## config.mk

```make
export PLATFORM = ihp-sg13g2
export DESIGN_NAME = regfile_arbiter
export DESIGN_NICKNAME = d
export VERILOG_FILES = /design/src/rtl/regfile_arbiter.sv
export SDC_FILE = /design/constraint.sdc
export NUM_CORES = 1
export LEC_CHECK = 0
export ABC_AREA = 1
export BUFFER_PORTS_ARGS = -buffer_cell sg13g2_buf_2
export CAP_MARGIN = 0
export CORE_MARGIN = 20
export CORE_UTILIZATION = 35
export DETAILED_ROUTE_END_ITERATION = 10
export MAX_ROUTING_LAYER = Metal4
export PLACE_DENSITY = 0.6
export SYNTH_ARGS = -nofsm -noshare
export SYNTH_HDL_FRONTEND = slang
export SYNTH_SLANG_ARGS = --single-unit
```

## constraint.sdc

```tcl
create_clock -name clk -period 3.6 [get_ports clk]
set_input_delay 0.18 -clock clk [delete_from_list [all_inputs] [get_ports clk]]
set_output_delay 0.18 -clock clk [all_outputs]
set_load 0.01 [all_outputs]
```

## src/rtl/regfile_arbiter.sv

```systemverilog
// Round-robin arbiter in front of the SFR file: NREQ requesters share one write port
// and one combinational read port through an accept -> issue -> response pipeline.
module regfile_arbiter #(
  parameter int         NREQ      = 3,
  parameter logic [7:0] ADDR_LO   = 8'h81,
  parameter logic [7:0] ADDR_HI   = 8'h85,
  parameter logic [7:0] IDLE_ADDR = 8'h00
) (
  input  logic                 clk,
  input  logic                 rst_n,
  input  logic [NREQ-1:0]      req_valid,
  input  logic [NREQ-1:0]      req_we,
  input  logic [8*NREQ-1:0]    req_addr,
  input  logic [10*NREQ-1:0]   req_wdata,
  output logic [NREQ-1:0]      req_ready,
  output logic [NREQ-1:0]      rsp_valid,
  output logic [9:0]           rsp_rdata,
  output logic                 rsp_err,
  output logic [7:0]           int_wr_addr,
  output logic [9:0]           int_wr_data,
  output logic [7:0]           int_rd_addr,
  input  logic [9:0]           int_rd_data,
  output logic                 busy
);

  localparam int IW = (NREQ > 1) ? $clog2(NREQ) : 1;

  function automatic logic [NREQ-1:0] onehot(input logic [IW-1:0] idx);
    onehot = {{(NREQ-1){1'b0}}, 1'b1} << idx;
  endfunction

  logic [IW-1:0]   last_q, last_d;
  logic            iss_vld_q, iss_vld_d;
  logic [IW-1:0]   iss_id_q, iss_id_d;
  logic            iss_rd_q, iss_rd_d;
  logic            iss_err_q, iss_err_d;
  logic [7:0]      wr_addr_q, wr_addr_d;
  logic [9:0]      wr_data_q, wr_data_d;
  logic [7:0]      rd_addr_q, rd_addr_d;
  logic [NREQ-1:0] rsp_valid_q, rsp_valid_d;
  logic [9:0]      rsp_rdata_q, rsp_rdata_d;
  logic            rsp_err_q, rsp_err_d;

  logic            win_found_s;
  logic [IW-1:0]   win_idx_s;
  logic [IW-1:0]   cand_s;
  logic            hit_s;
  logic            sel_we_s;
  logic [7:0]      sel_addr_s;
  logic [9:0]      sel_wdata_s;
  logic            sel_legal_s;

  // Round-robin search: first valid requester after the last grant wins.
  always_comb begin
    win_found_s = 1'b0;
    win_idx_s   = '0;
    cand_s      = '0;
    hit_s       = 1'b0;
    for (int k = 1; k <= NREQ; k++) begin
      cand_s      = IW'((int'(last_q) + k) % NREQ);
      hit_s       = req_valid[cand_s] & ~win_found_s;
      win_idx_s   = hit_s ? cand_s : win_idx_s;
      win_found_s = win_found_s | hit_s;
    end
  end

  // Mux the winning requester's fields.
  always_comb begin
    sel_we_s    = 1'b0;
    sel_addr_s  = IDLE_ADDR;
    sel_wdata_s = 10'd0;
    for (int i = 0; i < NREQ; i++) begin
      sel_we_s    = (win_idx_s == IW'(i)) ? req_we[i]              : sel_we_s;
      sel_addr_s  = (win_idx_s == IW'(i)) ? req_addr[8*i +: 8]     : sel_addr_s;
      sel_wdata_s = (win_idx_s == IW'(i)) ? req_wdata[10*i +: 10]  : sel_wdata_s;
    end
    sel_legal_s = (sel_addr_s >= ADDR_LO) && (sel_addr_s <= ADDR_HI);
  end

  // Accept strobe; held low while reset is asserted.
  always_comb begin
    if (rst_n && win_found_s) begin
      req_ready = onehot(win_idx_s);
    end else begin
      req_ready = '0;
    end
  end

  // Next state: bus values are decided at accept time so the issue-stage outputs are registered.
  always_comb begin
    last_d      = win_found_s ? win_idx_s : last_q;
    iss_vld_d   = win_found_s;
    iss_id_d    = win_idx_s;
    iss_rd_d    = win_found_s & ~sel_we_s & sel_legal_s;
    iss_err_d   = win_found_s & ~sel_legal_s;
    wr_addr_d   = (win_found_s && sel_we_s && sel_legal_s) ? sel_addr_s  : IDLE_ADDR;
    wr_data_d   = (win_found_s && sel_we_s && sel_legal_s) ? sel_wdata_s : 10'd0;
    rd_addr_d   = (win_found_s && !sel_we_s) ? sel_addr_s : IDLE_ADDR;
    rsp_valid_d = iss_vld_q ? onehot(iss_id_q) : '0;
    rsp_rdata_d = iss_rd_q ? int_rd_data : 10'd0;
    rsp_err_d   = iss_vld_q & iss_err_q;
  end

  // Pipeline registers; reset discards any in-flight operation.
  always_ff @(posedge clk or negedge rst_n) begin
    if (!rst_n) begin
      last_q      <= IW'(NREQ - 1);
      iss_vld_q   <= 1'b0;
      iss_id_q    <= '0;
      iss_rd_q    <= 1'b0;
      iss_err_q   <= 1'b0;
      wr_addr_q   <= IDLE_ADDR;
      wr_data_q   <= 10'd0;
      rd_addr_q   <= IDLE_ADDR;
      rsp_valid_q <= '0;
      rsp_rdata_q <= 10'd0;
      rsp_err_q   <= 1'b0;
    end else begin
      last_q      <= last_d;
      iss_vld_q   <= iss_vld_d;
      iss_id_q    <= iss_id_d;
      iss_rd_q    <= iss_rd_d;
      iss_err_q   <= iss_err_d;
      wr_addr_q   <= wr_addr_d;
      wr_data_q   <= wr_data_d;
      rd_addr_q   <= rd_addr_d;
      rsp_valid_q <= rsp_valid_d;
      rsp_rdata_q <= rsp_rdata_d;
      rsp_err_q   <= rsp_err_d;
    end
  end

  assign int_wr_addr = wr_addr_q;
  assign int_wr_data = wr_data_q;
  assign int_rd_addr = rd_addr_q;
  assign rsp_valid   = rsp_valid_q;
  assign rsp_rdata   = rsp_rdata_q;
  assign rsp_err     = rsp_err_q;
  assign busy        = iss_vld_q;

endmodule

```

# After elaboration in Yosys (flattened, before gate mapping)
# Index checks and enable logic that the tools add are counted.
op_classes:
  n_addsub: 3
  div: 3
  n_lt_le_gt_ge: 5
  eq_ne: 2
  shift: 2
  mux: 24
  bitwise_logic: 12
  n_reduce_logical: 7
ops:
  columns: ["op", "count"]
  rows:
  - ["$mod A32 B3 Y32 const B", 3]
  - ["$mux W10", 5]
  - ["$mux W8", 5]
  - ["$lt A2 B3 Y1 const B", 3]
  - ["$ge A8 B8 Y1 const B", 1]
  - ["$le A8 B8 Y1 const B", 1]
  - ["$add A2 B2 Y3 const B", 2]
  - ["$and A1 B1 Y1", 6]
  - ["$bmux W1 S2", 3]
  - ["$mux W1", 6]
  - ["$mux W2", 3]
  - ["$mux W3", 2]
  - ["$shl A1 B2 Y3 const A", 2]
  - ["$logic_and A1 B1 Y1", 5]
  - ["$not A1 Y1", 4]
  - ["$add A2 B1 Y3 const B", 1]
  - ["$eq A2 B1 Y1 const B", 1]
  - ["$eq A2 B2 Y1 const B", 1]
  - ["$logic_not A2 Y1", 1]
  - ["$or A1 B1 Y1", 2]
  - ["$logic_not A1 Y1", 1]
totals:
  register_bits: 47
  inputBits: 72
  out_inout_bits: 44
  word_cells: 69

# Depth between registers and ports, before layout
# Gate-level depths: netlist of the first run.
logic_depth:
  ltp_word: 18
  depth_mapped: 18

# Least setup slack after synthesis of the first run
# OpenSTA, ideal clock, no wires.
synth_timing:
  path_type: "flip-flop to flip-flop"
  from: "reg last_q[1]"
  to: "reg wr_data_q[0], in the netlist int_wr_data[0]"
  setup_ns: 0.120
  arrival_ns: 1.491
  path_slack_ns: 1.989
  path_stages_with_launch: 16
  path_cell_list: "dfrbpq_1 -> buf_8 -> xnor2_1 -> nor2_2 -> nor2_2 -> inv_2 -> nand3_1 -> nand2_2 -> nand2_1 -> nand2_1 -> nor2_2 -> nand3_1 -> nor2_2 -> nand3_1 -> buf_4 -> nor2b_2"
synth_between:
  elab_chain_len: 18
  elab_cells_between_ends: 39
synth_lines:
  columns: ["element", "line_no", "rtl"]
  rows:
  - ["start: declaration", "32", "logic [IW-1:0] last_q, last_d;"]
  - ["start signal: assignment", "107", "last_q <= IW'(NREQ - 1);"]
  - ["start signal: assignment", "119", "last_q <= last_d;"]
  - ["$add A2 B1 Y3", "60", "cand_s = IW'((int'(last_q) + k) % NREQ);"]
  - ["$mod A32 B3 Y32", "60", null]
  - ["$bmux W1 S2", "61", "hit_s = req_valid[cand_s] & ~win_found_s;"]
  - ["$mux W1 (implied by the code)", "61", null]
  - ["$not A1 Y1", "61", null]
  - ["$and A1 B1 Y1", "61", null]
  - ["$or A1 B1 Y1", "63", "win_found_s = win_found_s | hit_s;"]
  - ["$not A1 Y1", "61", null]
  - ["$and A1 B1 Y1", "61", null]
  - ["$mux W2", "62", "win_idx_s = hit_s ? cand_s : win_idx_s;"]
  - ["$logic_not A2 Y1", "73, 74, 75", null]
  - ["$mux W8 (3 in a row)", "74", "sel_addr_s = (win_idx_s == IW'(i)) ? req_addr[8*i +: 8] : sel_addr_s;"]
  - ["$ge A8 B8 Y1 or $le A8 B8 Y1 (tied branches)", "77", "sel_legal_s = (sel_addr_s >= ADDR_LO) && (sel_addr_s <= ADDR_HI);"]
  - ["$logic_and A1 B1 Y1", "77", null]
  - ["$logic_and A1 B1 Y1", "97", "wr_data_d = (win_found_s && sel_we_s && sel_legal_s) ? sel_wdata_s : 10'd0;"]
  - ["$mux W10 *", "97", null]
  - ["named net wr_data_d[0]", "38", "logic [9:0] wr_data_q, wr_data_d;"]
  - ["end signal: assignment", "125", "wr_data_q <= wr_data_d;"]
  - ["end: declaration", "38", null]
# The timed path passes the listed nets; every way through them passes the cells marked *. The select of a mux whose other input is x is not followed.
# A chain may end at the register's enable or synchronous reset.

# Final worst setup path of the first run
layout_timing:
  from: "reg last_q[0]"
  to: "reg wr_data_q[6], in the netlist int_wr_data[6]"
# Same word-level chain as after synthesis.

==> flow_summary.ini, run 1 <==
[place]
place_inst = 380
hpwlAfterDp_um = 7860
port_buffers = 111
globalplace.congestion = 0.708

[yosys]
synth-xor-area-share_pct = 0.364
netlist-cell-type-count = 24
synth_area_um2 = 3980
syn_area_per_cell_um2 = 15.3
synthMuxAreaShare_pct = 0
synthSimpleGateAreaFrac_pct = 30.0
synth.ff_latch_count = 43
synthesis.yosys.warnings = 1
post_synthesis_compound_gate_area_fraction_pct = 7.09
synth_comb_area_leader = simple AND/OR/NAND/NOR gates
post_synthesis_cells = 261
synth.yosys.seq_area_share_pct = 52.9

[critical_path]
regToRegSetupSlack_ns = 1.20
path_common_cell = sg13g2_nand2_2
timing.critical_path.slowest_stage_cell = sg13g2_nand3_1
timing.critical_path.buf_inv = 5
startpoint_type = register
critical_path_capture_point_type = register
reg2reg_to = int_wr_data[6]
path_cells = buf_1 > nand2_2 > inv_1 > nand2_1 > nand2_1 > nor2_2 > inv_2 > nand3_1 > nand2_2 > buf_1 > nor2_2 > nand2_2 > nand2_2 > nor2_1 > nand2_1 > nor2_2 > nand3_1 > buf_1 > nor2b_2
crit_start = last_q[0]
cp_data_required_time_ns = 3.70
cp_top_family = simple AND/OR/NAND/NOR gates
number_of_cell_instances_on_the_worst_register_to_register_path = 19
worst-path-max-fanout = 8
worstSetupPathType = reg -> reg
critical_path.max_stage_delay_ns = 0.31
critPathArrivalTime_ns = 2.50
r2r_start = last_q[0]

[final_layout]
fill_cells = 680
fin_cells = 394
antenna_cells_inserted = 0
area_delta_synth_final_pct = 29.3
layout.nets = 463
drive_gt1_share_pct = 39.6

[sta]
relSlewSlack_pct = 85.7
finalCriticalPeriod_ns = 2.40
finalClockSkew_ns = 0.00409
report.final.slew_viol_count = 0
finalSetupViolCount = 0
fmax_mhz = 417
worst_slew_pin_slew_ns = 0.357
fanout_violations = 0
setup_repair_after_global_routing_missed_its_margin = no
finalHoldWorstSlack_ns = 0.0988
total_negative_setup_slack_ns = 0
finalHoldViolCount = 0
timing.final.crit_share_pct = 66.6

[power]
p_sw_uw = 577
part_of_the_total_power_dissipated_in_the_clock_network_pct = 11.0
share_comb_of_total_power_pct = 44.0
cellLeakagePower_nw = 378
seq_power_share_pct = 45.0
vdd_ir_drop_max_mv = 2.83
internal-power_mw = 1.23
share_of_total_power_consumed_by_net_switching_pct = 32.0
p_total_mw = 1.81
pwr_density_cell_nw_per_um2 = 351

[worst_hold_path]
timing.hold.worst.class = in -> reg
hold_path_endpoint = rsp_rdata[8]
hold_start = int_rd_data[8]
min_delay_path_depth = 3

[clock_tree]
max-clock-path-buffers = 2
cts_htree_levels = 3
clock_sinks = 43
cts_tree = done
clk_pin_slew_ns = 0.05
clk_latency_ns = 0.23
cts-buffers-inserted = 9
postCtsHoldBufs = 0
cts_root_buffer = sg13g2_buf_4
cts.repair_timing.setup_buffer_count = 0
post_cts_resize_count = 0

[grt]
grt_max_degree = 9
first_pass_grt_wire_length_um = 13900
first_global_vias = 2055
groute.usage.overall_pct = 8.09
globalRoute.totalOverflow = 0
grt_antenna_before_repair = 0

[die]
die_area_um2 = 21500
initial_core_util_pct = 36.8
core_region_area_um2 = 10800
num_rows = 27
taps = 0
top_level_ports = 116
die_height_um = 147
die-width_um = 147

[outcome]
status = finished clean

[run]
drv.max_cap_violation_count = 0

[route]
wl_metal3_um = 4190
ant_nets = 0
dr.max_layer_used = Metal4
drt-metal2-wl_um = 4910
wl_metal4_um = 170
detail_route.iter0.violations = 45
route.final.wire_length_um = 9270
firstDrtPassIters = 4
wl_per_cell_um = 23.5
detailroute.via_count = 1928
routed_via_density = 4.89
drt_drc_violations_left = 0
==> placed cells by master, fill, tap and decap left out <==
master | Yosys | final
sg13g2_nor3_1 | 6 | 6
sg13g2_tielo | 1 | 4
sg13g2_buf_1 | 8 | 17
sg13g2_xnor2_1 | 1 | 1
sg13g2_nand2_1 | 34 | 34
sg13g2_nor2_2 | 11 | 11
sg13g2_nor2b_1 | 17 | 17
sg13g2_o21ai_1 | 13 | 13
sg13g2_nor4_1 | 1 | 1
sg13g2_and2_1 | 1 | 1
sg13g2_nor2b_2 | 11 | 11
sg13g2_and3_1 | 1 | 1
sg13g2_inv_1 | 42 | 47
sg13g2_inv_2 | 1 | 1
sg13g2_nor2_1 | 23 | 23
sg13g2_nand2b_1 | 1 | 1
sg13g2_a22oi_1 | 11 | 11
sg13g2_dfrbpq_1 | 43 | 43
sg13g2_nand3_1 | 13 | 13
sg13g2_buf_4 | 1 | 9
sg13g2_nor3_2 | 2 | 2
sg13g2_a21oi_1 | 5 | 5
sg13g2_buf_2 | 0 | 111
sg13g2_nand2_2 | 11 | 11
==> area by class of cell <==
class                           instances  area (µm²)  area share [%]
Clock buffer                            9         131            2.54
Clock inverter                          5        27.2           0.528
Inverter                               43         236            4.58
Multi-Input combinational cell        162        1490            29.0
Sequential cell                        43        2110            40.9
Tie cell                                4        29.0           0.564
Timing Repair Buffer                  128        1130            21.9
==> how the worst max path moves through the flow <==
stage                          end  slack (ns)  cells after the start
floorplan           int_wr_data[0]        1.99                     15
CTS                 int_wr_data[6]        1.14                     19
detailed placement  int_wr_data[1]        1.15                     19
finish              int_wr_data[6]        1.20                     19
global route        int_wr_data[1]        0.92                     19
global placement    int_wr_data[8]        1.19                     17
==> metal layers <==
layer	vias to the layer above	track usage (%)
Metal5	-	-
Metal2	804	14.5
Metal4	0	0
Metal3	23	9.34
Metal1	1101	-
==> flip-flops by register name (all words and copies together), names as in the netlist <==
| register | cells |
|---|---|
| busy | 1 |
| int_rd_addr | 8 |
| int_wr_addr | 4 |
| int_wr_data | 10 |
| iss_err_q | 1 |
| iss_id_q | 2 |
| iss_rd_q | 1 |
| last_q | 2 |
| rsp_err | 1 |
| rsp_rdata | 10 |
| rsp_valid | 3 |
==> per-stage QoR <==
step	setup slack (ns)	utilization, %	instance area (µm²)
after floorplan	1.99	-	4010
after global placement	1.19	46.1	4990
after detailed placement	1.15	46.1	4990
after CTS	1.14	47.6	5150
after global routing	0.921	47.6	5150
final	1.20	47.6	5150
==> tightest hold or removal path, stage by stage <==
cell            delay, ns
sg13g2_buf_2         0.06
sg13g2_nand2_1       0.03
sg13g2_inv_1         0.02
==> cell usage after synthesis, drive strengths merged <==
cell / count / area [µm²]
o21ai: 13 / 118
nor3: 8 / 87.1
inv: 43 / 236
dfrbpq: 43 / 2110
buf: 12 / 143
nor2: 34 / 287
and2: 1 / 9.07
nor4: 1 / 10.9
nand2: 45 / 367
a22oi: 11 / 119
nand3: 13 / 118
a21oi: 5 / 45.4
nor2b: 28 / 294
tielo: 1 / 7.26
and3: 1 / 12.7
nand2b: 1 / 9.07
xnor2: 1 / 14.5
==> logic make-up after synthesis <==
| logic type | after synthesis |
|---|---|
| other | 1 |
| buffers and inverters | 55 |
| flip-flops | 43 |
| AND/OR/NAND/NOR | 132 |
| AO/OA/AOI/OAI | 29 |
| XOR/XNOR | 1 |
==> power by group through the flow <==
stage	clock network, mW	registers, mW	logic, mW
CTS	0.204	0.814	0.811
detailed placement	0	0.823	0.807
global placement	0	0.822	0.804
global route	0.221	0.817	0.893
finish	0.198	0.813	0.795
floorplan	0	0.836	0.583
Note: power is estimated with default switching activity, not from simulation.
==> run 2, diff against run 1 <==
ABC_AREA = 0   (was 1)
PLACE_DENSITY = 0.61   (was 0.6)
clock period = 2.45 ns   (was 3.6 ns; I/O delays follow)
==> run 2 against run 1 <==
Compared with the run above: sequential power is 23% higher; first-iteration DRC count is 71% higher; largest cell class unchanged; clock power is 46% higher.
==> flow_summary.ini, run 2 <==
[clock_tree]
cts.repair_timing.setup_buffer_count = 0
clk_latency_ns = 0.22
max-clock-path-buffers = 2
cts_root_buffer = sg13g2_buf_4
clock_sinks = 43
clk_pin_slew_ns = 0.05
post_cts_resize_count = 0
cts-buffers-inserted = 9
cts_htree_levels = 3
postCtsHoldBufs = 0
cts_tree = done

[critical_path]
critical_path_capture_point_type = register
critPathArrivalTime_ns = 2.12
cp_data_required_time_ns = 2.52
worst-path-max-fanout = 8
critical_path.max_stage_delay_ns = 0.35
startpoint_type = register
timing.critical_path.slowest_stage_cell = sg13g2_or4_1
worstSetupPathType = reg -> reg
path_common_cell = sg13g2_buf_1
path_cells = and2_1 > a221oi_1 > buf_1 > nand2b_1 > nand4_1 > or4_1 > buf_1 > nor4_1

[power]
part_of_the_total_power_dissipated_in_the_clock_network_pct = 19.2
cellLeakagePower_nw = 346
p_sw_uw = 273
pwr_density_cell_nw_per_um2 = 319
internal-power_mw = 1.23
seq_power_share_pct = 66.7
share_of_total_power_consumed_by_net_switching_pct = 18.2
p_total_mw = 1.50
vdd_ir_drop_max_mv = 2.84
share_comb_of_total_power_pct = 14.1

[final_layout]
postLayoutCoreUtil_pct = 47.4
layout.nets = 376
final_cell_area_um2 = 4700
area_delta_synth_final_pct = 31.5
layout.cells.most_common = sg13g2_buf_2
fin_cells = 307
drive_gt1_share_pct = 42.0
most-common-layout-cells = sg13g2_buf_2, sg13g2_dfrbpq_1, sg13g2_buf_1, sg13g2_and2_1, sg13g2_a221oi_1
antenna_cells_inserted = 0

[place]
dpl_cell_area_um2 = 4540
hpwlAfterDp_um = 7580
globalplace.congestion = 0.761
port_buffers = 111
place_inst = 293
dp_slack_ns = 0.437

[sta]
finalHoldWorstSlack_ns = 0.0503
worst_slew_pin_slew_ns = 0.399
finalClockSkew_ns = 0.00668
total_negative_setup_slack_ns = 0
fmax_mhz = 489
timing.final.crit_share_pct = 83.5
finalCriticalPeriod_ns = 2.04
fanout_violations = 0
report.final.slew_viol_count = 0
setup_repair_after_global_routing_missed_its_margin = no
fin_ws_ns = 0.405
finalHoldViolCount = 0
finalSetupViolCount = 0
relSlewSlack_pct = 84.1

[route]
detail_route.iter0.violations = 77
wl_per_cell_um = 29.3
ant_nets = 0
drt_drc_violations_left = 0
detailroute.via_count = 1704
route.final.wire_length_um = 9000
firstDrtPassIters = 4
routed_via_density = 5.55

[yosys]
yosys.area.top_type_share_pct = 59.0
syn_area_per_cell_um2 = 20.1
synth_common_cells = sg13g2_dfrbpq_1, sg13g2_and2_1, sg13g2_a221oi_1, sg13g2_nor2b_1
synth-main-ff-cell = sg13g2_dfrbpq_1
yosysMostFrequentCell = sg13g2_dfrbpq_1
synth_area_um2 = 3570
synth.ff_latch_count = 43
synthesis.yosys.warnings = 1
synth_top_cell_by_area = sg13g2_dfrbpq_1
synth.yosys.seq_area_share_pct = 59.0
synth.area.top_cells = sg13g2_dfrbpq_1, sg13g2_a221oi_1, sg13g2_nor4_2
netlist-cell-type-count = 27
post_synthesis_cells = 178

[outcome]
status = finished clean

[worst_hold_path]
timing.hold.worst.class = in -> reg

[die]
top_level_ports = 116
num_rows = 26
die-width_um = 141
die_height_um = 141
initial_core_util_pct = 36.1
die_area_um2 = 19900
taps = 0
core_region_area_um2 = 9910

[grt]
groute.usage.overall_pct = 8.79
first_pass_grt_wire_length_um = 13000
globalRoute.totalOverflow = 0
grt_max_degree = 9
grt_antenna_before_repair = 0
first_global_vias = 1789

[run]
drv.max_cap_violation_count = 0
-- run 2: cell count changes after synthesis, sizes merged, moves of 12 or more --
cell and change:
nand2 -43, inv -37, nor2 -29, and2 +15, a221oi +14, nor2b -14, o21ai -12
-- run 2: final cells by class --
| class | count | area, µm² |
|---|---|---|
| fill | 616 | 5210 |
| sequential | 43 | 2110 |
| multi-input combinational | 111 | 1230 |
| timing repair buffer | 129 | 1140 |
| clock buffer | 9 | 131 |
| inverter | 6 | 32.7 |
| tie | 4 | 29.0 |
| clock inverter | 5 | 27.2 |
-- run 2: worst paths after layout --
check	from	endpoint	slack, ns	depth (start not counted)
worst min-delay path	int_rd_data[5]	rsp_rdata[5]	0.05	2
worst max-delay path	last_q[0]	int_wr_data[9]	0.41	8
worst max register to register	last_q[0]	int_wr_data[9]	0.41	8
min in group asynchronous	rst_n	last_q[1]	0.15	1
max in group asynchronous	rst_n	int_wr_addr[1]	1.61	4
worst min register to register	iss_id_q[1]	rsp_valid[0]	0.26	1
-- run 2: metal layers --
| layer | global-route usage (%) | up-vias | wire length [µm] |
|---|---|---|---|
| Metal1 | - | 923 | - |
| Metal2 | 16.6 | 747 | 4900 |
| Metal3 | 9.52 | 34 | 3950 |
| Metal4 | 0 | 0 | 153 |
| Metal5 | - | - | 0 |
-- run 2: critical path: cells and delay by family (launching register included) --
| kind | cells | cell delay (ns) |
|---|---|---|
| AO/OA/AOI/OAI | 1 | 0.34 |
| buffers and inverters | 2 | 0.43 |
| flip-flops | 1 | 0.21 |
| AND/OR/NAND/NOR | 5 | 0.91 |
-- run 2: logic make-up (layout without fill, tap and decap cells) --
kind of cell / count (synthesis) / count (layout) / synth area share, %
other: 1 / 4 / 0.203
DFF: 43 / 43 / 59.0
and+or+nand+nor: 82 / 82 / 24.6
buffers and inverters: 23 / 149 / 6.30
AOI/OAI and AO/OA: 29 / 29 / 9.95
-- run 2: power groups by stage --
stage	logic [mW]	registers (mW)	clock network, mW
2_1_floorplan	0.113	1.02	0
3_3_place_gp	0.212	1.01	0
3_5_place_dp	0.213	1.01	0
4_1_cts	0.214	1.00	0.303
5_1_grt	0.235	1.00	0.330
6_report	0.211	1.00	0.289
==> run 3, diff against run 2 <==
PLACE_DENSITY = 0.64   (was 0.61)
clock period = 1.7 ns   (was 2.45 ns; I/O delays follow)
==> run 3 against run 2 <==
Compared with the run above: clock power up 45%; critical endpoint unchanged; sequential share of layout area fell by 2.3 points; wire length increased by 0.26%.
==> flow_summary.ini, run 3 (synthesis results as in run 2) <==
[final_layout]
layout.cells.most_common = sg13g2_buf_2
most-common-layout-cells = sg13g2_buf_2, sg13g2_dfrbpq_1, sg13g2_buf_1, sg13g2_and2_1, sg13g2_a221oi_1
final_cell_area_um2 = 4950
area_delta_synth_final_pct = 38.5
postLayoutCoreUtil_pct = 49.9
layout.nets = 396
drive_gt1_share_pct = 41.3
antenna_cells_inserted = 0
fin_cells = 327

[place]
port_buffers = 111
globalplace.congestion = 0.704
dp_slack_ns = 0.0239
dpl_cell_area_um2 = 4610
hpwlAfterDp_um = 7510
place_inst = 302

[die]
taps = 0
initial_core_util_pct = 36.1
top_level_ports = 116
num_rows = 26
core_region_area_um2 = 9910
die-width_um = 141
die_height_um = 141
die_area_um2 = 19900

[sta]
setup_repair_after_global_routing_missed_its_margin = no
report.final.slew_viol_count = 0
fin_ws_ns = 0.128
finalSetupViolCount = 0
finalHoldWorstSlack_ns = 0.0714
finalCriticalPeriod_ns = 1.57
fmax_mhz = 636
finalClockSkew_ns = 0.00664
fanout_violations = 0
total_negative_setup_slack_ns = 0
finalHoldViolCount = 0
worst_slew_pin_slew_ns = 0.244
relSlewSlack_pct = 90.3
timing.final.crit_share_pct = 92.5

[clock_tree]
cts-buffers-inserted = 9
clk_latency_ns = 0.23
clock_sinks = 43
max-clock-path-buffers = 2
cts_htree_levels = 3
cts_root_buffer = sg13g2_buf_4
cts_tree = done
clk_pin_slew_ns = 0.05

[grt]
globalRoute.totalOverflow = 0
groute.usage.overall_pct = 8.64
grt_antenna_before_repair = 0
grt_max_degree = 9
first_global_vias = 1935
first_pass_grt_wire_length_um = 13100

[critical_path]
critical_path_capture_point_type = register
worst-path-max-fanout = 8
regToRegSetupSlack_ns = 0.13
worstSetupPathType = reg -> reg
cp_data_required_time_ns = 1.78
critPathArrivalTime_ns = 1.65
startpoint_type = register

[route]
wl_per_cell_um = 27.6
detailroute.via_count = 1724
routed_via_density = 5.27
detail_route.iter0.violations = 93
ant_nets = 0
firstDrtPassIters = 4
drt_drc_violations_left = 0
route.final.wire_length_um = 9030

[outcome]
status = finished clean

[worst_hold_path]
timing.hold.worst.class = in -> reg

[power]
vdd_ir_drop_max_mv = 3.10
pwr_density_cell_nw_per_um2 = 443
cellLeakagePower_nw = 340
p_total_mw = 2.19

[run]
drv.max_cap_violation_count = 0
run 3: cell count changes in the layout (fill, tap and decap cells not counted), sizes merged:
cell	change
buf	+10
dlygate4sd3	+10
run 3: path summary, 6_finish.rpt:
kind | startpoint | end | cells after the start
worst max register to register | last_q[0] | int_wr_data[9] | 8
worst max-delay path | last_q[0] | int_wr_data[9] | 8
min in group asynchronous | rst_n | int_rd_addr[4] | 1
max in group asynchronous | rst_n | rsp_rdata[2] | 3
worst min-delay path | req_addr[3] | int_rd_addr[3] | 3
worst min register to register | iss_id_q[1] | rsp_valid[0] | 1
run 3: worst max-delay path, stage by stage, from the launching register on:
cell and delay [ns]:
sg13g2_dfrbpq_1 0.21, sg13g2_and2_1 0.10, sg13g2_a221oi_1 0.16, sg13g2_buf_2 0.15, sg13g2_nand2b_1 0.09, sg13g2_nand4_1 0.14, sg13g2_or4_1 0.26, sg13g2_buf_2 0.15
sg13g2_nor4_1 0.17
run 3: repair_timing:
action / CTS / global route
endpoints found under the hold margin: 0 / 10
setup endpoints to repair: 0 / 19
hold buffers: 0 / 10
setup buffers: 0 / 1
resized for setup: 0 / 3
run 3: report_power, final:
part | internal, mW | total (mW) | switching (mW)
logic | 0.158 | 0.333 | 0.175
registers | 1.43 | 1.44 | 0.0110
clock network | 0.203 | 0.418 | 0.215
run 3: cell type report:
cell class                      instances  area, µm²
Sequential cell                        43       2110
Timing Repair Buffer                  149       1380
Clock buffer                            9        131
Fill cell                             576       4960
Clock inverter                          5       27.2
Multi-Input combinational cell        111       1240
Inverter                                6       32.7
Tie cell                                4       29.0
run 3: routing by layer:
| layer | GRT usage (%) | vias up | wire (µm) |
|---|---|---|---|
| Metal4 | 0.143 | 0 | 113 |
| Metal1 | - | 959 | - |
| Metal5 | - | - | 0 |
| Metal3 | 10.2 | 10 | 4090 |
| Metal2 | 15.1 | 755 | 4830 |
